File: config.mk
export PLATFORM = ihp-sg13g2
export DESIGN_NAME = i2s_sample_fifo_flat
export DESIGN_NICKNAME = d
export VERILOG_FILES = /design/src/rtl/i2s_sample_fifo_if.sv /design/src/rtl/i2s_sample_fifo.sv /design/src/flat_wrapper.sv
export SDC_FILE = /design/constraint.sdc
export NUM_CORES = 1
export LEC_CHECK = 0
export BUFFER_PORTS_ARGS = -buffer_cell sg13g2_buf_2
export CORE_MARGIN = 20
export CORE_UTILIZATION = 55
export CTS_CLUSTER_SIZE = 8
export DETAILED_ROUTE_END_ITERATION = 8
export PLACE_DENSITY = 0.75
export SYNTH_ARGS = -nofsm -noshare
export SYNTH_HDL_FRONTEND = slang
export SYNTH_SLANG_ARGS = --single-unit
File: constraint.sdc
create_clock -name clkin -period 1.75 [get_ports clkin]
set_clock_uncertainty 0.05 [all_clocks]
set_input_delay 0.525 -clock clkin [delete_from_list [all_inputs] [get_ports clkin]]
set_output_delay 0.525 -clock clkin [all_outputs]
set_load 0.005 [all_outputs]
File: src/rtl/i2s_sample_fifo_if.sv
// Producer-to-FIFO sample handshake plus the transmitter request/sample pair.
interface i2s_sample_fifo_if;
  logic [31:0] in_data;
  logic        in_valid;
  logic        in_ready;
  logic        req;
  logic [31:0] sound;

  modport master (output in_data, in_valid, req, input in_ready, sound);
  modport slave  (input in_data, in_valid, req, output in_ready, sound);
endinterface

File: src/rtl/i2s_sample_fifo.sv
// Circular stereo-sample buffer feeding the I2S transmitter; one word per req, sound
// registered the cycle after req. Playback is gated on a prefill level; underruns are counted.
module i2s_sample_fifo #(
  parameter int DEPTH_LOG2    = 4,
  parameter int START_LEVEL   = 8,
  parameter bit UNDERRUN_HOLD = 1'b0
) (
  input  logic                  clkin,
  input  logic                  rst,
  i2s_sample_fifo_if.slave      bus,
  input  logic                  clr_stats,
  output logic [DEPTH_LOG2:0]   level,
  output logic                  running,
  output logic [15:0]           underrun_cnt
);

  localparam int DEPTH = 1 << DEPTH_LOG2;
  localparam logic [DEPTH_LOG2:0] FULL_LVL  = (DEPTH_LOG2+1)'(DEPTH);
  localparam logic [DEPTH_LOG2:0] START_LVL = (DEPTH_LOG2+1)'(START_LEVEL);

  typedef enum logic {FILLING, RUNNING} state_t;

  state_t                state;
  logic [31:0]           mem [DEPTH];
  logic [DEPTH_LOG2-1:0] wr_ptr;
  logic [DEPTH_LOG2-1:0] rd_ptr;
  logic                  push;
  logic                  pop;
  logic                  underrun;
  logic [DEPTH_LOG2:0]   level_nxt;

  // Full/empty come from the occupancy counter, never from pointer comparison.
  assign bus.in_ready = !rst && (level != FULL_LVL);
  assign push         = bus.in_valid && bus.in_ready;
  assign pop          = (state == RUNNING) && bus.req && (level != '0);
  assign underrun     = (state == RUNNING) && bus.req && (level == '0);
  assign running      = (state == RUNNING);

  always_comb begin
    level_nxt = level;
    if (push && !pop)
      level_nxt = level + 1'b1;
    else if (pop && !push)
      level_nxt = level - 1'b1;
  end

  always_ff @(posedge clkin) begin
    if (push)
      mem[wr_ptr] <= bus.in_data;
  end

  always_ff @(posedge clkin) begin
    if (rst) begin
      wr_ptr       <= '0;
      rd_ptr       <= '0;
      level        <= '0;
      bus.sound    <= '0;
      underrun_cnt <= '0;
      state        <= FILLING;
    end else begin
      level <= level_nxt;
      if (push)
        wr_ptr <= wr_ptr + 1'b1;
      if (pop) begin
        rd_ptr    <= rd_ptr + 1'b1;
        bus.sound <= mem[rd_ptr];
      end else if ((state == FILLING || underrun) && !UNDERRUN_HOLD) begin
        bus.sound <= '0;
      end

      // A clear in the same cycle as an underrun leaves the count at zero.
      if (clr_stats)
        underrun_cnt <= '0;
      else if (underrun && underrun_cnt != 16'hFFFF)
        underrun_cnt <= underrun_cnt + 16'd1;

      case (state)
        FILLING: if (level_nxt >= START_LVL) state <= RUNNING;
        RUNNING: if (underrun) state <= FILLING;
        default: state <= FILLING;
      endcase
    end
  end

endmodule

File: src/flat_wrapper.sv
// flat-port wrapper written by rule: the top's interface ports become plain ports
module i2s_sample_fifo_flat 
#(
  parameter int DEPTH_LOG2    = 4,
  parameter int START_LEVEL   = 8,
  parameter bit UNDERRUN_HOLD = 1'b0
)
  (clkin, rst, clr_stats, level, running, underrun_cnt, bus_in_data, bus_in_valid, bus_req, bus_in_ready, bus_sound);
  i2s_sample_fifo_if bus_i ();
  input  logic clkin;
  input  logic rst;
  input  logic clr_stats;
  output logic [DEPTH_LOG2:0] level;
  output logic running;
  output logic [15:0] underrun_cnt;
  input wire logic [$bits(bus_i.in_data)-1:0] bus_in_data;
  input wire logic [$bits(bus_i.in_valid)-1:0] bus_in_valid;
  input wire logic [$bits(bus_i.req)-1:0] bus_req;
  output wire logic [$bits(bus_i.in_ready)-1:0] bus_in_ready;
  output wire logic [$bits(bus_i.sound)-1:0] bus_sound;
  assign bus_i.in_data = bus_in_data;
  assign bus_i.in_valid = bus_in_valid;
  assign bus_i.req = bus_req;
  assign bus_in_ready = bus_i.in_ready;
  assign bus_sound = bus_i.sound;
  i2s_sample_fifo #(.DEPTH_LOG2(DEPTH_LOG2), .START_LEVEL(START_LEVEL), .UNDERRUN_HOLD(UNDERRUN_HOLD)) u_core (.clkin(clkin), .rst(rst), .bus(bus_i), .clr_stats(clr_stats), .level(level), .running(running), .underrun_cnt(underrun_cnt));
endmodule
File: ihp-sg13g2_excerpts/config.mk
# From ihp-sg13g2/config.mk (excerpt)
# A value set with ?= is a default, which the design's own settings replace.
export DONT_USE_CELLS += \
sg13g2_lgcp_1 \
sg13g2_sighold \
sg13g2_slgcp_1 \
sg13g2_dfrbp_2
export MIN_ROUTING_LAYER    ?= Metal2
export MAX_ROUTING_LAYER    ?= Metal5
File: ihp-sg13g2_excerpts/tech.lef
# From ihp-sg13g2/lef/sg13g2_tech.lef (excerpt)
LAYER Metal1
  TYPE ROUTING ;
  DIRECTION HORIZONTAL ;
  PITCH 0.42 ;
  WIDTH 0.16 ;
END Metal1
LAYER Metal2
  TYPE ROUTING ;
  DIRECTION VERTICAL ;
  PITCH 0.48 ;
  WIDTH 0.20 ;
END Metal2
LAYER Metal3
  TYPE ROUTING ;
  DIRECTION HORIZONTAL ;
  PITCH 0.42 ;
  WIDTH 0.20 ;
END Metal3
LAYER Metal4
  TYPE ROUTING ;
  DIRECTION VERTICAL ;
  PITCH 0.48 ;
  WIDTH 0.20 ;
END Metal4
LAYER Metal5
  TYPE ROUTING ;
  DIRECTION HORIZONTAL ;
  PITCH 0.42 ;
  WIDTH 0.20 ;
END Metal5
# From ihp-sg13g2/lef/sg13g2_stdcell.lef (excerpt)
SITE CoreSite
  CLASS CORE ;
  SIZE 0.48 BY 3.78 ;
END CoreSite
File: ihp-sg13g2_excerpts/setRC.tcl
# From ihp-sg13g2/setRC.tcl (excerpt)
# Resistance in kohm and capacitance in pF, per um of wire. Final timing uses extracted values instead.
set_layer_rc -layer Metal2 -resistance 2.53519E-03 -capacitance 1.69121E-04
set_layer_rc -layer Metal3 -resistance 1.54329E-03 -capacitance 1.82832E-04
set_layer_rc -layer Metal4 -resistance 6.31424E-04 -capacitance 1.66454E-04
set_layer_rc -layer Metal5 -resistance 6.84051E-04 -capacitance 8.57431E-05
set_wire_rc -signal -resistance 2.07259E-03 -capacitance 1.73072E-04
set_wire_rc -clock -resistance 2.48603E-03 -capacitance 1.44812E-04
File: ihp-sg13g2_excerpts/cells.lib
/* Excerpt of the cell library that the flow read, with its values unchanged. It holds, for a
   selection of cell families, the type with the most instances after synthesis of run 1. It also
   covers part of the worst setup path after layout of run 1. Some of that path's arcs have their
   delay table, with only the index points near the path's slews and loads. The other tables are
   samples, cut to their first index points. Everything else is left out. */
/* ihp-sg13g2/lib/sg13g2_stdcell_typ_1p20V_25C.lib */
library (sg13g2_stdcell_typ_1p20V_25C) {
  delay_model : table_lookup;
  capacitive_load_unit (1,pf);
  leakage_power_unit : "1pW";
  time_unit : "1ns";
  voltage_unit : "1V";
  nom_temperature : 25;
  nom_voltage : 1.2;
  operating_conditions (sg13g2_stdcell_typ_1p20V_25C) {
    process : 1;
    temperature : 25;
    voltage : 1.2;
  }
  power_lut_template (POWER_7x7ds1) {
    variable_1 : input_transition_time;
    variable_2 : total_output_net_capacitance;
  }
  lu_table_template (TIMING_DELAY_7x7ds1) {
    variable_1 : input_net_transition;
    variable_2 : total_output_net_capacitance;
  }
  power_lut_template (passive_POWER_7x1ds1) {
    variable_1 : input_transition_time;
  }
  cell (sg13g2_and2_2) {
    area : 10.8864;
    pin (X) {
      direction : "output";
      function : "(A*B)";
      timing () {
        related_pin : "B";
        timing_sense : positive_unate;
        timing_type : combinational;
        cell_rise (TIMING_DELAY_7x7ds1) {
          index_1 ("0.0186, 0.0966, 0.174");
          index_2 ("0.001, 0.0468");
          values ( \
            "0.0863817, 0.164218", \
            "0.119986, 0.198528", \
            "0.144608, 0.224905" \
          );
        }
      }
    }
    pin (A) {
      direction : "input";
      capacitance : 0.00253864;
      rise_capacitance : 0.00254264;
      fall_capacitance : 0.00253463;
    }
    pin (B) {
      direction : "input";
      capacitance : 0.00255322;
      rise_capacitance : 0.00261141;
      fall_capacitance : 0.00249503;
    }
  }
  cell (sg13g2_buf_1) {
    area : 7.2576;
    cell_leakage_power : 110.317;
    pin (X) {
      direction : "output";
      function : "A";
    }
    pin (A) {
      direction : "input";
      capacitance : 0.00226339;
      rise_capacitance : 0.00229273;
      fall_capacitance : 0.00223405;
    }
  }
  cell (sg13g2_buf_2) {
    area : 9.072;
    pin (X) {
      direction : "output";
      function : "A";
      timing () {
        related_pin : "A";
        timing_sense : positive_unate;
        timing_type : combinational;
        cell_fall (TIMING_DELAY_7x7ds1) {
          index_1 ("0.0186, 0.0966");
          index_2 ("0.001, 0.0468, 0.078");
          values ( \
            "0.0610477, 0.122568, 0.157706", \
            "0.0973287, 0.160149, 0.195372" \
          );
        }
      }
    }
    pin (A) {
      direction : "input";
      capacitance : 0.00261926;
      rise_capacitance : 0.002663;
      fall_capacitance : 0.00257552;
    }
  }
  cell (sg13g2_dfrbpq_1) {
    area : 48.9888;
    cell_leakage_power : 510.516;
    pin (Q) {
      direction : "output";
      function : "IQ";
      timing () {
        related_pin : "CLK";
        timing_sense : non_unate;
        timing_type : rising_edge;
        cell_fall (TIMING_DELAY_7x7ds1) {
          index_1 ("0.0186, 0.0966");
          index_2 ("0.001, 0.0234");
          values ( \
            "0.154285, 0.209118", \
            "0.191894, 0.246853" \
          );
        }
      }
    }
    pin (CLK) {
      direction : "input";
      capacitance : 0.00276968;
      rise_capacitance : 0.00296935;
      fall_capacitance : 0.00253673;
      internal_power () {
        rise_power (passive_POWER_7x1ds1) {
          index_1 ("0.0186, 0.0966, 0.174");
          values ( \
            "0.0110468, 0.0106605, 0.0106869" \
          );
        }
      }
    }
    pin (D) {
      direction : "input";
      capacitance : 0.00141962;
      rise_capacitance : 0.00140953;
      fall_capacitance : 0.00142972;
    }
    pin (RESET_B) {
      direction : "input";
      capacitance : 0.00508666;
      rise_capacitance : 0.00509659;
      fall_capacitance : 0.00507838;
    }
    ff (IQ,IQN) {
      clear : "RESET_B'";
      clocked_on : "CLK";
      next_state : "D";
    }
  }
  cell (sg13g2_mux2_1) {
    area : 18.144;
    cell_leakage_power : 246.339;
    pin (X) {
      direction : "output";
      function : "(!S*A0)+(S*A1)";
      internal_power () {
        related_pin : "S";
        rise_power (POWER_7x7ds1) {
          index_1 ("0.0186, 0.0966");
          index_2 ("0.001, 0.0234, 0.039");
          values ( \
            "0.00907677, 0.00945737, 0.00948487", \
            "0.00898543, 0.00934673, 0.00940513" \
          );
        }
      }
    }
    pin (A0) {
      direction : "input";
      capacitance : 0.00278055;
      rise_capacitance : 0.00282301;
      fall_capacitance : 0.00273808;
    }
    pin (A1) {
      direction : "input";
      capacitance : 0.00288461;
      rise_capacitance : 0.0029269;
      fall_capacitance : 0.00284232;
    }
    pin (S) {
      direction : "input";
      capacitance : 0.00505031;
      rise_capacitance : 0.00509659;
      fall_capacitance : 0.00500403;
    }
  }
  cell (sg13g2_nor4_2) {
    area : 21.7728;
    pin (Y) {
      direction : "output";
      function : "!(A+B+C+D)";
      timing () {
        related_pin : "A";
        timing_sense : negative_unate;
        timing_type : combinational;
        cell_rise (TIMING_DELAY_7x7ds1) {
          index_1 ("0.0186, 0.0966");
          index_2 ("0.001, 0.0468");
          values ( \
            "0.111204, 0.386114", \
            "0.13666, 0.41212" \
          );
        }
      }
    }
    pin (A) {
      direction : "input";
      capacitance : 0.00575888;
      rise_capacitance : 0.00569235;
      fall_capacitance : 0.0058254;
    }
    pin (B) {
      direction : "input";
      capacitance : 0.00571716;
      rise_capacitance : 0.00569981;
      fall_capacitance : 0.0057345;
    }
    pin (C) {
      direction : "input";
      capacitance : 0.00567206;
      rise_capacitance : 0.00570015;
      fall_capacitance : 0.00564397;
    }
    pin (D) {
      direction : "input";
      capacitance : 0.00553397;
      rise_capacitance : 0.00571868;
      fall_capacitance : 0.00534926;
    }
  }
}
; After elaboration in Yosys (flattened, before gate mapping)
; Memories as Yosys holds them, arrays and structs flattened. A register that Yosys moved wholly into a read port is not among the register bits.
; Cells that the tools add are included.
[op_classes]
addsub = 5
n_lt_le_gt_ge = 1
eq_ne = 2
mux = 11
n_bitwise = 1
n_reduce_logical = 16
[ops]
columns = cell, count
row1 = two-way mux 32 bit, 2
row2 = adder 16 x 1 -> 16 bit (second input constant), 1
row3 = inequality test 16 bit (second input constant), 1
row4 = two-way mux 5 bit, 2
row5 = adder 4 x 1 -> 4 bit (second input constant), 2
row6 = logical AND 1 bit, 8
row7 = two-way mux 4 bit, 2
row8 = adder 5 x 1 -> 5 bit (second input constant), 1
row9 = >= comparator 5 x 4 -> 1 bit (second input constant), 1
row10 = zero test 5 bit, 1
row11 = inequality test 5 bit (second input constant), 1
row12 = nonzero test 5 bit, 1
row13 = subtractor 5 x 1 -> 5 bit (second input constant), 1
row14 = two-way mux 1 bit, 4
row15 = zero test 1 bit, 3
row16 = one-hot mux 1 bit (2 select lines), 1
row17 = nonzero test 2 bit, 1
row18 = OR reduction 2 bit, 1
row19 = logical OR 1 bit, 1
row20 = NOT 1 bit, 1
[word_totals]
regBits = 62
mem_bits_rw = 512
in_bits = 37
out_inout_bits = 55
wordCells = 43
n_memories = 1
[memory_table]
columns = memory, words, width, rd, rd_ports_with_merged_regs, wr, line_no
row1 = u_core.mem, 16, 32, 1, 1, 1, i2s_sample_fifo.sv:24  ; logic [31:0] mem [DEPTH];

; Depth between registers and ports, before layout
; Gate-level depths: netlist of run 1.
[depth]
ltp_word = 10
depth_mapped = 9
ltp_nobuf = 5

; Least setup slack after synthesis of run 1
; Ideal clock, no wire load.
[synth_path]
path_kind = input to register
start = in bus_in_valid
end = mem u_core.mem[7][10]
setup_time_ns = 0.122
arrival_ns = 1.440
t_required_ns = 1.578
slack_ns = 0.137
cell_stages = 9
n_path_buf = 5
path_cell_list = buf_8 > nor2b_2 > buf_4 > nand4_1 > buf_2 > nor3_1 > buf_4 > buf_8 > mux2_1
[synth_between]
elab_chain_len = 3
[synth_rtl]
columns = item, line_no
row1 = from (decl), flat_wrapper.sv:17  ; input wire logic [$bits(bus_i.in_valid)-1:0] bus_in_valid;
row2 = logical AND 1 bit, i2s_sample_fifo.sv:34  ; assign push = bus.in_valid && bus.in_ready;
row3 = two-way mux 1 bit, i2s_sample_fifo.sv:48  ; if (push)
row4 = two-way mux 1 bit (not written as such), i2s_sample_fifo.sv:49  ; mem[wr_ptr] <= bus.in_data;
row5 = to (decl), i2s_sample_fifo.sv:24
; Every way passes these cells.

; Worst setup path in the final report of run 1
[layout_path]
start = reg u_core.level[2]
end = out bus_in_ready
[layout_between]
elab_chain_len = 2
[layout_rtl]
columns = item, line_no
row1 = from (decl), i2s_sample_fifo.sv:12  ; output logic [DEPTH_LOG2:0] level,
row2 = from (signal assigned), i2s_sample_fifo.sv:61  ; level <= level_nxt;
row3 = inequality test 5 bit, i2s_sample_fifo.sv:33  ; assign bus.in_ready = !rst && (level != FULL_LVL);
row4 = logical AND 1 bit, i2s_sample_fifo.sv:33
row5 = to (decl), flat_wrapper.sv:19  ; output wire logic [$bits(bus_i.in_ready)-1:0] bus_in_ready;
; Every way passes these cells.

; The excerpt's cells in the synthesized netlist of run 1
[synth_cells_by_type]
columns = cell_type, count, area_um2
row1 = dfrbpq_1, 578, 28315.5
row2 = mux2_1, 516, 9362.3
row3 = buf_1, 95, 689.5
row4 = buf_2, 36, 326.6
row5 = nor4_2, 4, 87.1
row6 = types not in the excerpt (31), 470, 9801.0
row7 = all cells, 1699, 48582.0

; Slew, load and delay along the final worst setup path of run 1
; With extracted wires. A load is pins plus wire; the timer also models wire resistance, so a delay can differ from the table's value at that load.
[layout_path_start]
path_kind = register to output
launch_clk_at_ns = 0.3291
[layout_arcs]
columns = cell_type, arc, edges, input_wire_delay_ns, input_transition_ns, output_load_pF, arc_delay_ns
row1 = dfrbpq_1, CLK to Q, rise to fall, 0.0000, 0.0230, 0.0207, 0.2045
row2 = nor4_2, A to Y, fall to rise, 0.0002, 0.0712, 0.0112, 0.1896
row3 = and2_2, B to X, rise to rise, 0.0001, 0.1535, 0.0329, 0.1933
row4 = nor2_1, B to Y, rise to fall, 0.0002, 0.0840, 0.0030, 0.0462
row5 = buf_2, A to X, fall to fall, 0.0000, 0.0385, 0.0071, 0.0785
[layout_capture]
arrival_ns = 1.0418
t_required_ns = 1.1750
slack_ns = 0.1332

==> summary.md, run 1 <==
| Metric | Value |
|---|---|
| Status | `finished, violations left` |
| Failing checks | `max-fanout violations` |
| Pin count of the biggest net entering global routing | `17` |
| Worst R2R Setup Slack | `210 ps` |
| Core area | `0.0863 mm^2` |
| Post-synthesis sequential area ratio | `0.583` |
| DR vias | `15000` |
| Final #Nets | `2549` |
| Synth Area per Inst | `28.6 um^2` |
| Gr usage total | `0.0969` |
| Slew headroom | `0.806` |
| Clock latency on the worst-skew pair | `330 ps` |
| Peak VDD IR | `9720 uV` |
| Top-count cell post-synth | `dfrbpq_1` |
| CTS root buffer | `buf_16` |
| Setup CP Type | `reg -> out` |
| Max FO, Critical Path | `4` |
| PwrDens | `573 mW/mm^2` |
| Post-synth top area cell | `dfrbpq_1` |
| Routed len/inst | `33.1 um` |
| Vias in the first global route | `16600` |
| Starting density of the core | `0.563` |
| Final hold vios | `0` |
| Top cells by count, synth | `578 x dfrbpq_1, 516 x mux2_1, 160 x mux4_1` |
| Place WS | `-54.5 ps` |
| Total number of placement rows | `77` |
| Setup-failing EPs final | `0` |
| Reg2Reg Capture Point | `u_core.bus.sound[5]` |
| Fin area | `0.0587 mm^2` |
| Period minus WS final | `1620 ps` |
| Fin crit share | `0.924` |
| Post-Layout Cell Count | `2518` |
| Final WL | `83400 um` |
| CTS H-tree depth | `4` |
| Setup TNS | `0 ps` |
| Setup crit start | `u_core.level[2]` |
| First-pass GRT wire length | `127000 um` |
| Unrepaired setup endpoints after global routing | `no` |
| # IOs | `92` |
| Worst setup SP type | `register` |
| Die height | `337 um` |
| Hold Crit Class | `reg -> reg` |
| Clk slew on worst S/H paths | `20 ps` |
| Worst setup EP type | `output port` |
| Worst-Margin Slew | `487 ps` |
| Die ar. | `0.114 mm^2` |
| Post-DP Area | `0.0542 mm^2` |
| Die width | `337 um` |
| Postcts setup bufs | `0` |
| DRT Pass-1 Iters | `4` |
| R2r worst-path depth | `7` |
| Cts bufs inserted | `90` |
| Final Worst Setup Slack | `133 ps` |
| Fillers | `3580` |
| Mapped cell area | `0.0486 mm^2` |
| Clock Path Buffers | `3` |
| Synth cell types | `36` |
| Area contributors post-synth | `dfrbpq_1 58%, mux2_1 19%, mux4_1 13%` |
| DP Cell Count | `2420` |
| Max-fanout violation count | `1` |
| Synthesis Warnings | `1` |
| Main synth FF type | `dfrbpq_1` |
| F_max | `619 MHz` |
| Number of synthesized register bits | `578` |
| Mapped Cells | `1699` |
| # Max-Cap Violations | `0` |
| Share of cells above drive strength 1 | `0.129` |
| # DRC | `0` |
| Via density | `5.94` |
| Power, Total | `33.6 mW` |
| Area of the multi-input gates | `0.0177 mm^2` |
| Register area | `0.0283 mm^2` |
| CP required | `1170 ps` |
| Pleak | `2190 nW` |
| Initial antenna violation count | `0` |
| P&R area growth vs syn | `20.7%` |
| CTS tree | `built` |
| N_diodes | `0` |
| DRT iter0 DRCs | `722` |
| Tapcells | `0` |
| Post-detail-place hpwl | `61800 um` |
| CP arrival | `1040 ps` |
| DRT antenna net count | `0` |
| Gpl congestion | `0.475` |
| Post-synth top area share | `0.583` |
| Max-slew violations | `0` |
| Clock Sinks | `578` |
| IO buf count | `91` |
| Worst setup path endpoint | `bus_in_ready` |
| Total grt overflow | `0` |
[metal layers]
| metal | share of wire | routed length (um) | vias up | track usage |
|---|---|---|---|---|
| Metal4 | 0.011 | 893 | 0 | 0.000897 |
| Metal5 | 0 | 0 | - | 0 |
| Metal2 | 0.56 | 46500 | 6899 | 0.243 |
| Metal1 | - | - | 7902 | - |
| Metal3 | 0.43 | 36000 | 154 | 0.153 |
[layout make-up]
type                            instances  share of cell area
Inverter                               21             0.00198
Multi-Input combinational cell        890               0.302
Sequential cell                       578               0.483
Clock buffer                           98              0.0758
Timing Repair Buffer                  353              0.0664
Tie cell                              578              0.0715
[sequential cells by signal (all words and copies together), names as in the netlist, named ones only]
signal and flops:
u_core.mem 512, u_core.bus.sound 32, u_core.underrun_cnt 16, u_core.level 5
u_core.rd_ptr 4, u_core.wr_ptr 4, u_core.running 1
[repair_timing]
action | CTS | global route
resized for setup | 0 | 1
endpoints found under the setup margin | 0 | 1
hold buffers | 0 | 0
[kinds of logic (layout without fill, tap and decap cells)]
group | count (synthesis) | after routing | synth area share
buf+inv | 230 | 472 | 0.0530
mux | 676 | 676 | 0.318
other cells | 1 | 578 | 0.000149
simple gates | 139 | 139 | 0.0272
xor+xnor | 20 | 20 | 0.00598
flops | 578 | 578 | 0.583
compound gates | 55 | 55 | 0.0127
[metrics by stage]
stage	hold WS (ps)	utilization
floorplan	246	-
global placement	247	0.628
detailed placement	251	0.628
CTS	257	0.679
global route	266	0.679
finish	254	0.679
[worst max-delay path: stages, from the launching register on]
cell and delay (ps):
dfrbpq_1 200, nor4_2 190, and2_2 190, nor2_1 50
buf_2 80
[power by group]
group	internal, mW	switching, mW
Clock	8.12	3.95
Sequential	19.3	0.373
Combinational	1.16	0.676
Total	28.6	5.00
[cell usage in the layout, fill, tap and decap left out, types with 9 or more instances in the layout]
| master | count |
|---|---|
| a21o_1 | 24 |
| a21oi_1 | 10 |
| a22oi_1 | 9 |
| and2_1 | 28 |
| buf_1 | 136 |
| buf_16 | 100 |
| buf_2 | 122 |
| buf_4 | 53 |
| buf_8 | 40 |
| dfrbpq_1 | 578 |
| inv_1 | 20 |
| mux2_1 | 516 |
| mux4_1 | 160 |
| nand2_1 | 17 |
| nand3_1 | 11 |
| nor2_1 | 32 |
| o21ai_1 | 9 |
| tiehi | 578 |
| xnor2_1 | 15 |
[how the worst min path moves through the flow]
stage / start / to / slack, ps / cells after the start
final: u_core.bus.sound[5] / u_core.bus.sound[5] / 250 / 1
after floorplan: u_core.underrun_cnt[15] / u_core.underrun_cnt[15] / 250 / 2
after global routing: u_core.bus.sound[5] / u_core.bus.sound[5] / 270 / 1
after CTS: u_core.bus.sound[13] / u_core.bus.sound[13] / 260 / 1
after detailed placement: u_core.bus.sound[2] / u_core.bus.sound[2] / 250 / 1
after global placement: u_core.bus.sound[2] / u_core.bus.sound[2] / 250 / 1
Power figures use the tool's default switching activity.
==> run 2: changes to the inputs <==
CORE_UTILIZATION = 50   (was 55)
PLACE_DENSITY = 0.69   (was 0.75)
==> run 2 against run 1 <==
Compared with the run above: the flow still finishes with violations (max-fanout violations); clock power hardly changed; routed wire length is 1.3% higher; final area is 0.25% higher; non-clock buffer count is 6 higher; register-to-register slack hardly changed; first-iteration DRC count is 19% lower; die area is 8.8% higher; count of clock-buffer cells in the layout stayed put; worst hold slack better by 0.71 ps; combinational power hardly changed; power hardly changed; global-route usage is 0.76 points lower; highest routed layer is now Metal5.
==> summary.md, run 2 (synthesis gave the netlist of run 1 again) <==
| Metric | Value |
|---|---|
| Vias in the first global route | `16700` |
| Worst setup EP type | `output port` |
| Setup CP Type | `in -> out` |
| Worst setup SP type | `input pin` |
| Post-DP Area | `0.0544 mm^2` |
| Hold Crit Endpoint | `u_core.bus.sound[30]` |
| Total grt overflow | `0` |
| Clock latency on the worst-skew pair | `330 ps` |
| Period minus WS final | `1690 ps` |
| Pin count of the biggest net entering global routing | `17` |
| Hold Crit Start | `u_core.bus.sound[30]` |
| CP arrival | `1110 ps` |
| Core area | `0.0954 mm^2` |
| Cts bufs inserted | `90` |
| Routed len/inst | `33.5 um` |
| Worst path slowest cell | `buf_1` |
| Die ar. | `0.124 mm^2` |
| DR vias | `15000` |
| WL Metal4 | `952 um` |
| Die width | `352 um` |
| Clock Path Buffers | `3` |
| CP required | `1170 ps` |
| Pleak | `2730 nW` |
| Max-fanout violation count | `1` |
| Failing checks | `max-fanout violations` |
| Worst R2R Setup Slack | `210 ps` |
| # Max-Cap Violations | `0` |
| DRT iter0 DRCs | `583` |
| Slew headroom | `0.875` |
| CTS root buffer | `buf_16` |
| Starting density of the core | `0.509` |
| # IOs | `92` |
| Clock Sinks | `578` |
| Final WL | `84500 um` |
| Setup-failing EPs final | `0` |
| R2r worst-path depth | `7` |
| Status | `finished, violations left` |
| Crit-path cells | `buf_2, buf_1, buf_1, nor2_1, buf_2` |
| F_max | `592 MHz` |
| Die height | `352 um` |
| Register area | `0.0283 mm^2` |
| Tapcells | `0` |
| Gpl congestion | `0.477` |
| CTS H-tree depth | `4` |
| Worst-Margin Slew | `314 ps` |
| Area of the multi-input gates | `0.0177 mm^2` |
| Setup TNS | `0 ps` |
| N_diodes | `0` |
| Final hold vios | `0` |
| Reg2Reg Capture Point | `u_core.bus.sound[25]` |
| P&R area growth vs syn | `21.0%` |
| Hold depth | `1` |
| Initial antenna violation count | `0` |
| CP max stage delay | `190 ps` |
| Wire length on Metal3 | `38100 um` |
| Gr usage total | `0.0893` |
| Peak VDD IR | `7500 uV` |
| Fillers | `4362` |
| Largest register FFs | `512` |
| Fin crit share | `0.966` |
| Fin util | `0.617` |
| DRT Pass-1 Iters | `4` |
| Max-slew violations | `0` |
| WL Metal2 | `45300 um` |
| Via density | `5.95` |
| Clk slew on worst S/H paths | `20 ps` |
| Postcts setup bufs | `0` |
| Biggest regs | `u_core.mem (512), u_core.bus.sound (32), u_core.underrun_cnt (16)` |
| PwrDens | `572 mW/mm^2` |
| Unrepaired setup endpoints after global routing | `no` |
| Largest Register | `u_core.mem` |
| First-pass GRT wire length | `127000 um` |
| Max FO, Critical Path | `8` |
| Hold Crit Class | `reg -> reg` |
| # DRC | `0` |
| Share of cells above drive strength 1 | `0.132` |
| CTS tree | `built` |
| Fin area | `0.0588 mm^2` |
| Post-detail-place hpwl | `62600 um` |
| Final #Nets | `2555` |
| Most frequent cells in the layout | `578 x dfrbpq_1, 578 x tiehi, 516 x mux2_1` |
| Total number of placement rows | `81` |
| DRT antenna net count | `0` |
| Hold WS | `255 ps` |
| IO buf count | `91` |
==> run 2: how the worst max path moves through the flow <==
stage               startpoint                  to  slack [ps]  cells after the start
2_1_floorplan     bus_in_valid   u_core.mem[7][10]         140                      9
3_3_place_gp      bus_in_valid  u_core.mem[15][23]         -80                      8
3_5_place_dp      bus_in_valid  u_core.mem[15][23]        -110                      8
4_1_cts        u_core.level[1]        bus_in_ready          20                      4
5_1_grt        u_core.level[1]        bus_in_ready           7                      4
6_report                   rst        bus_in_ready          60                      5
==> run 2: report_power, final <==
part / internal (mW) / switching, mW
sequential: 19.3 / 0.361
combinational: 1.17 / 0.672
clock: 8.12 / 3.97
==> run 2: area by class of cell <==
| class | count | share of cell area |
|---|---|---|
| Multi-Input combinational cell | 890 | 0.301 |
| Tie cell | 578 | 0.0713 |
| Timing Repair Buffer | 359 | 0.0688 |
| Clock buffer | 98 | 0.0756 |
| Sequential cell | 578 | 0.482 |
| Inverter | 21 | 0.00197 |
==> run 2: what timing repair did <==
item | in CTS | in global routing
hold buffers | 0 | 0
gates resized for setup | 0 | 1
hold endpoints to repair | 0 | 0
setup endpoints to repair | 0 | 1
==> run 2: per-layer routing <==
layer,global-route usage,part of all wire,up-vias
Metal5,0,0.0011,-
Metal4,0.000683,0.011,6
Metal3,0.147,0.45,133
Metal2,0.216,0.54,6970
Metal1,-,-,7903
==> run 2: critical path: cells and delay by family <==
family / cells / cell delay (ps)
buffers and inverters: 4 / 510
and+or+nand+nor: 1 / 70
==> run 2: per-stage QoR <==
stage                     power (mW)  setup slack, ps  std cells
after global routing            34.4             7.03       2524
after CTS                       33.7             17.4       2524
after detailed placement        21.6             -112       2426
final                           33.6             60.2       2524
after floorplan                 21.2              137       2276
after global placement          21.6            -84.9       2426
==> run 3: changes to the inputs <==
CORE_UTILIZATION = 25   (was 50)
PLACE_DENSITY = default   (was 0.69)
SKIP_CTS_REPAIR_TIMING = 1   (was default)
==> run 3 against run 2 <==
Compared with the run above: the flow still finishes with violations (max-fanout violations); worst hold slack got worse by 0.50 ps; die area up 87%; fmax is 4.7% higher; critical path type unchanged; largest power group unchanged.
==> summary.md, run 3 (synthesis gave the netlist of run 1 again) <==
| Metric | Value |
|---|---|
| Pin count of the biggest net entering global routing | `17` |
| Starting density of the core | `0.254` |
| Vias in the first global route | `16500` |
| Cell-internal power | `28.6 mW` |
| Via density | `5.74` |
| Worst setup EP type | `output port` |
| Place WS | `-120 ps` |
| Setup TNS | `0 ps` |
| Fin crit share | `0.922` |
| CP required | `1170 ps` |
| Clock Sinks | `578` |
| CTS tree | `built` |
| Worst R2R Setup Slack | `270 ps` |
| Status | `finished, violations left` |
| Clock Power Share | `0.362` |
| F_max | `620 MHz` |
| R2r worst-path depth | `9` |
| Unrepaired setup endpoints after global routing | `no` |
| Hold Crit Class | `reg -> reg` |
| Setup crit start | `rst` |
| Max-fanout violation count | `1` |
| Period minus WS final | `1610 ps` |
| Critical Path Most Common Cell | `buf_2` |
| CTS H-tree depth | `4` |
| # IOs | `92` |
| Post-detail-place hpwl | `67100 um` |
| DR vias | `14500` |
| Largest Register | `u_core.mem` |
| Initial antenna violation count | `0` |
| DRT iter0 DRCs | `426` |
| Power share of the combinational group | `0.055` |
| Switching pwr | `5.14 mW` |
| Final Worst Setup Slack | `137 ps` |
| Crit-path cells | `buf_2, buf_1, nor2_1, buf_2` |
| DRT Pass-1 Iters | `5` |
| Total grt overflow | `0` |
| Cts bufs inserted | `90` |
| Share of cells above drive strength 1 | `0.140` |
| N_diodes | `0` |
| IO buf count | `91` |
| Power, Total | `33.8 mW` |
| Clock latency on the worst-skew pair | `340 ps` |
| CP max stage delay | `170 ps` |
| Hold Crit Start | `u_core.bus.sound[27]` |
| Routed len/inst | `35.4 um` |
| Hold depth | `1` |
| Reg2Reg Capture Point | `u_core.mem[2][4]` |
| Worst setup SP type | `input pin` |
| Die ar. | `0.231 mm^2` |
| Setup-failing EPs final | `0` |
| # DRC | `0` |
| Core area | `0.192 mm^2` |
| Most frequent cells in the layout | `578 x dfrbpq_1, 578 x tiehi, 516 x mux2_1` |
| Largest register FFs | `512` |
| Total number of placement rows | `115` |
| Sequential share of power | `0.583` |
| Failing checks | `max-fanout violations` |
| # Max-Cap Violations | `0` |
| DRT antenna net count | `0` |
| Final WL | `89600 um` |
| First-pass GRT wire length | `132000 um` |
| Max-slew violations | `0` |
| Worst-Margin Slew | `332 ps` |
| P&R area growth vs syn | `21.9%` |
| Clk slew on worst S/H paths | `20 ps` |
| Sw Ratio | `0.152` |
| Gr usage total | `0.0506` |
| Die height | `481 um` |
| Worst path slowest cell | `nor2_1` |
| Final hold vios | `0` |
| Slew headroom | `0.868` |
| CTS root buffer | `buf_16` |
| Pleak | `8690 nW` |
| Max FO, Critical Path | `6` |
| Hold Crit Endpoint | `u_core.bus.sound[27]` |
| Setup CP Type | `in -> out` |
| Final #Nets | `2564` |
| Peak VDD IR | `7910 uV` |
| PwrDens | `570 mW/mm^2` |
| Reg-to-Reg Start | `u_core.level[1]` |
| Biggest regs | `u_core.mem (512), u_core.bus.sound (32), u_core.underrun_cnt (16)` |
| Gpl congestion | `0.463` |
| Clock Path Buffers | `3` |
| CP arrival | `1040 ps` |
| Die width | `481 um` |
| Tapcells | `0` |
| Fillers | `12000` |
[run 3: metal layers]
layer | GRT usage | vias to the layer above | wire length (um)
Metal4 | 0 | 0 | 365
Metal2 | 0.114 | 6582 | 45700
Metal3 | 0.0903 | 45 | 43500
Metal1 | - | 7919 | -
Metal5 | 0 | - | 0
[run 3: worst max-delay path, delay by kind of cell]
kind	cells	cell delay [ps]
and+or+nand+nor	1	170
buffers and inverters	3	330
[run 3: worst max-delay path by stage]
stage,endpoint,cells after the start
after floorplan,u_core.mem[7][10],9
after global placement,u_core.mem[15][7],7
after detailed placement,u_core.mem[14][10],8
after CTS,bus_in_ready,4
after global routing,bus_in_ready,4
final,bus_in_ready,4
[run 3: power by group through the flow]
stage | clock (mW) | sequential (mW) | combinational, mW
after floorplan | 0 | 19.7 | 1.50
after global placement | 0 | 19.8 | 1.86
after detailed placement | 0 | 19.8 | 1.86
after CTS | 12.4 | 19.7 | 1.88
after global routing | 12.9 | 19.8 | 2.04
final | 12.2 | 19.7 | 1.87
[run 3: cell type report]
class,count,area [um^2],share of cell area
inverters,21,116,0.00196
tie cells,578,4190,0.0709
flip-flops and latches,578,28300,0.478
repair buffers,368,4440,0.0750
multi-input cells,890,17700,0.299
clock buffers,98,4450,0.0751
[run 3: per-stage QoR]
| stage | hold WS, ps | std cells | area (um^2) | util |
|---|---|---|---|---|
| 2_1_floorplan | 246 | 2276 | 52800 | - |
| 6_report | 254 | 2533 | 59200 | 0.309 |
| 4_1_cts | 256 | 2532 | 59200 | 0.309 |
| 3_3_place_gp | 249 | 2433 | 54700 | 0.286 |
| 3_5_place_dp | 252 | 2434 | 54700 | 0.286 |
| 5_1_grt | 245 | 2533 | 59200 | 0.309 |
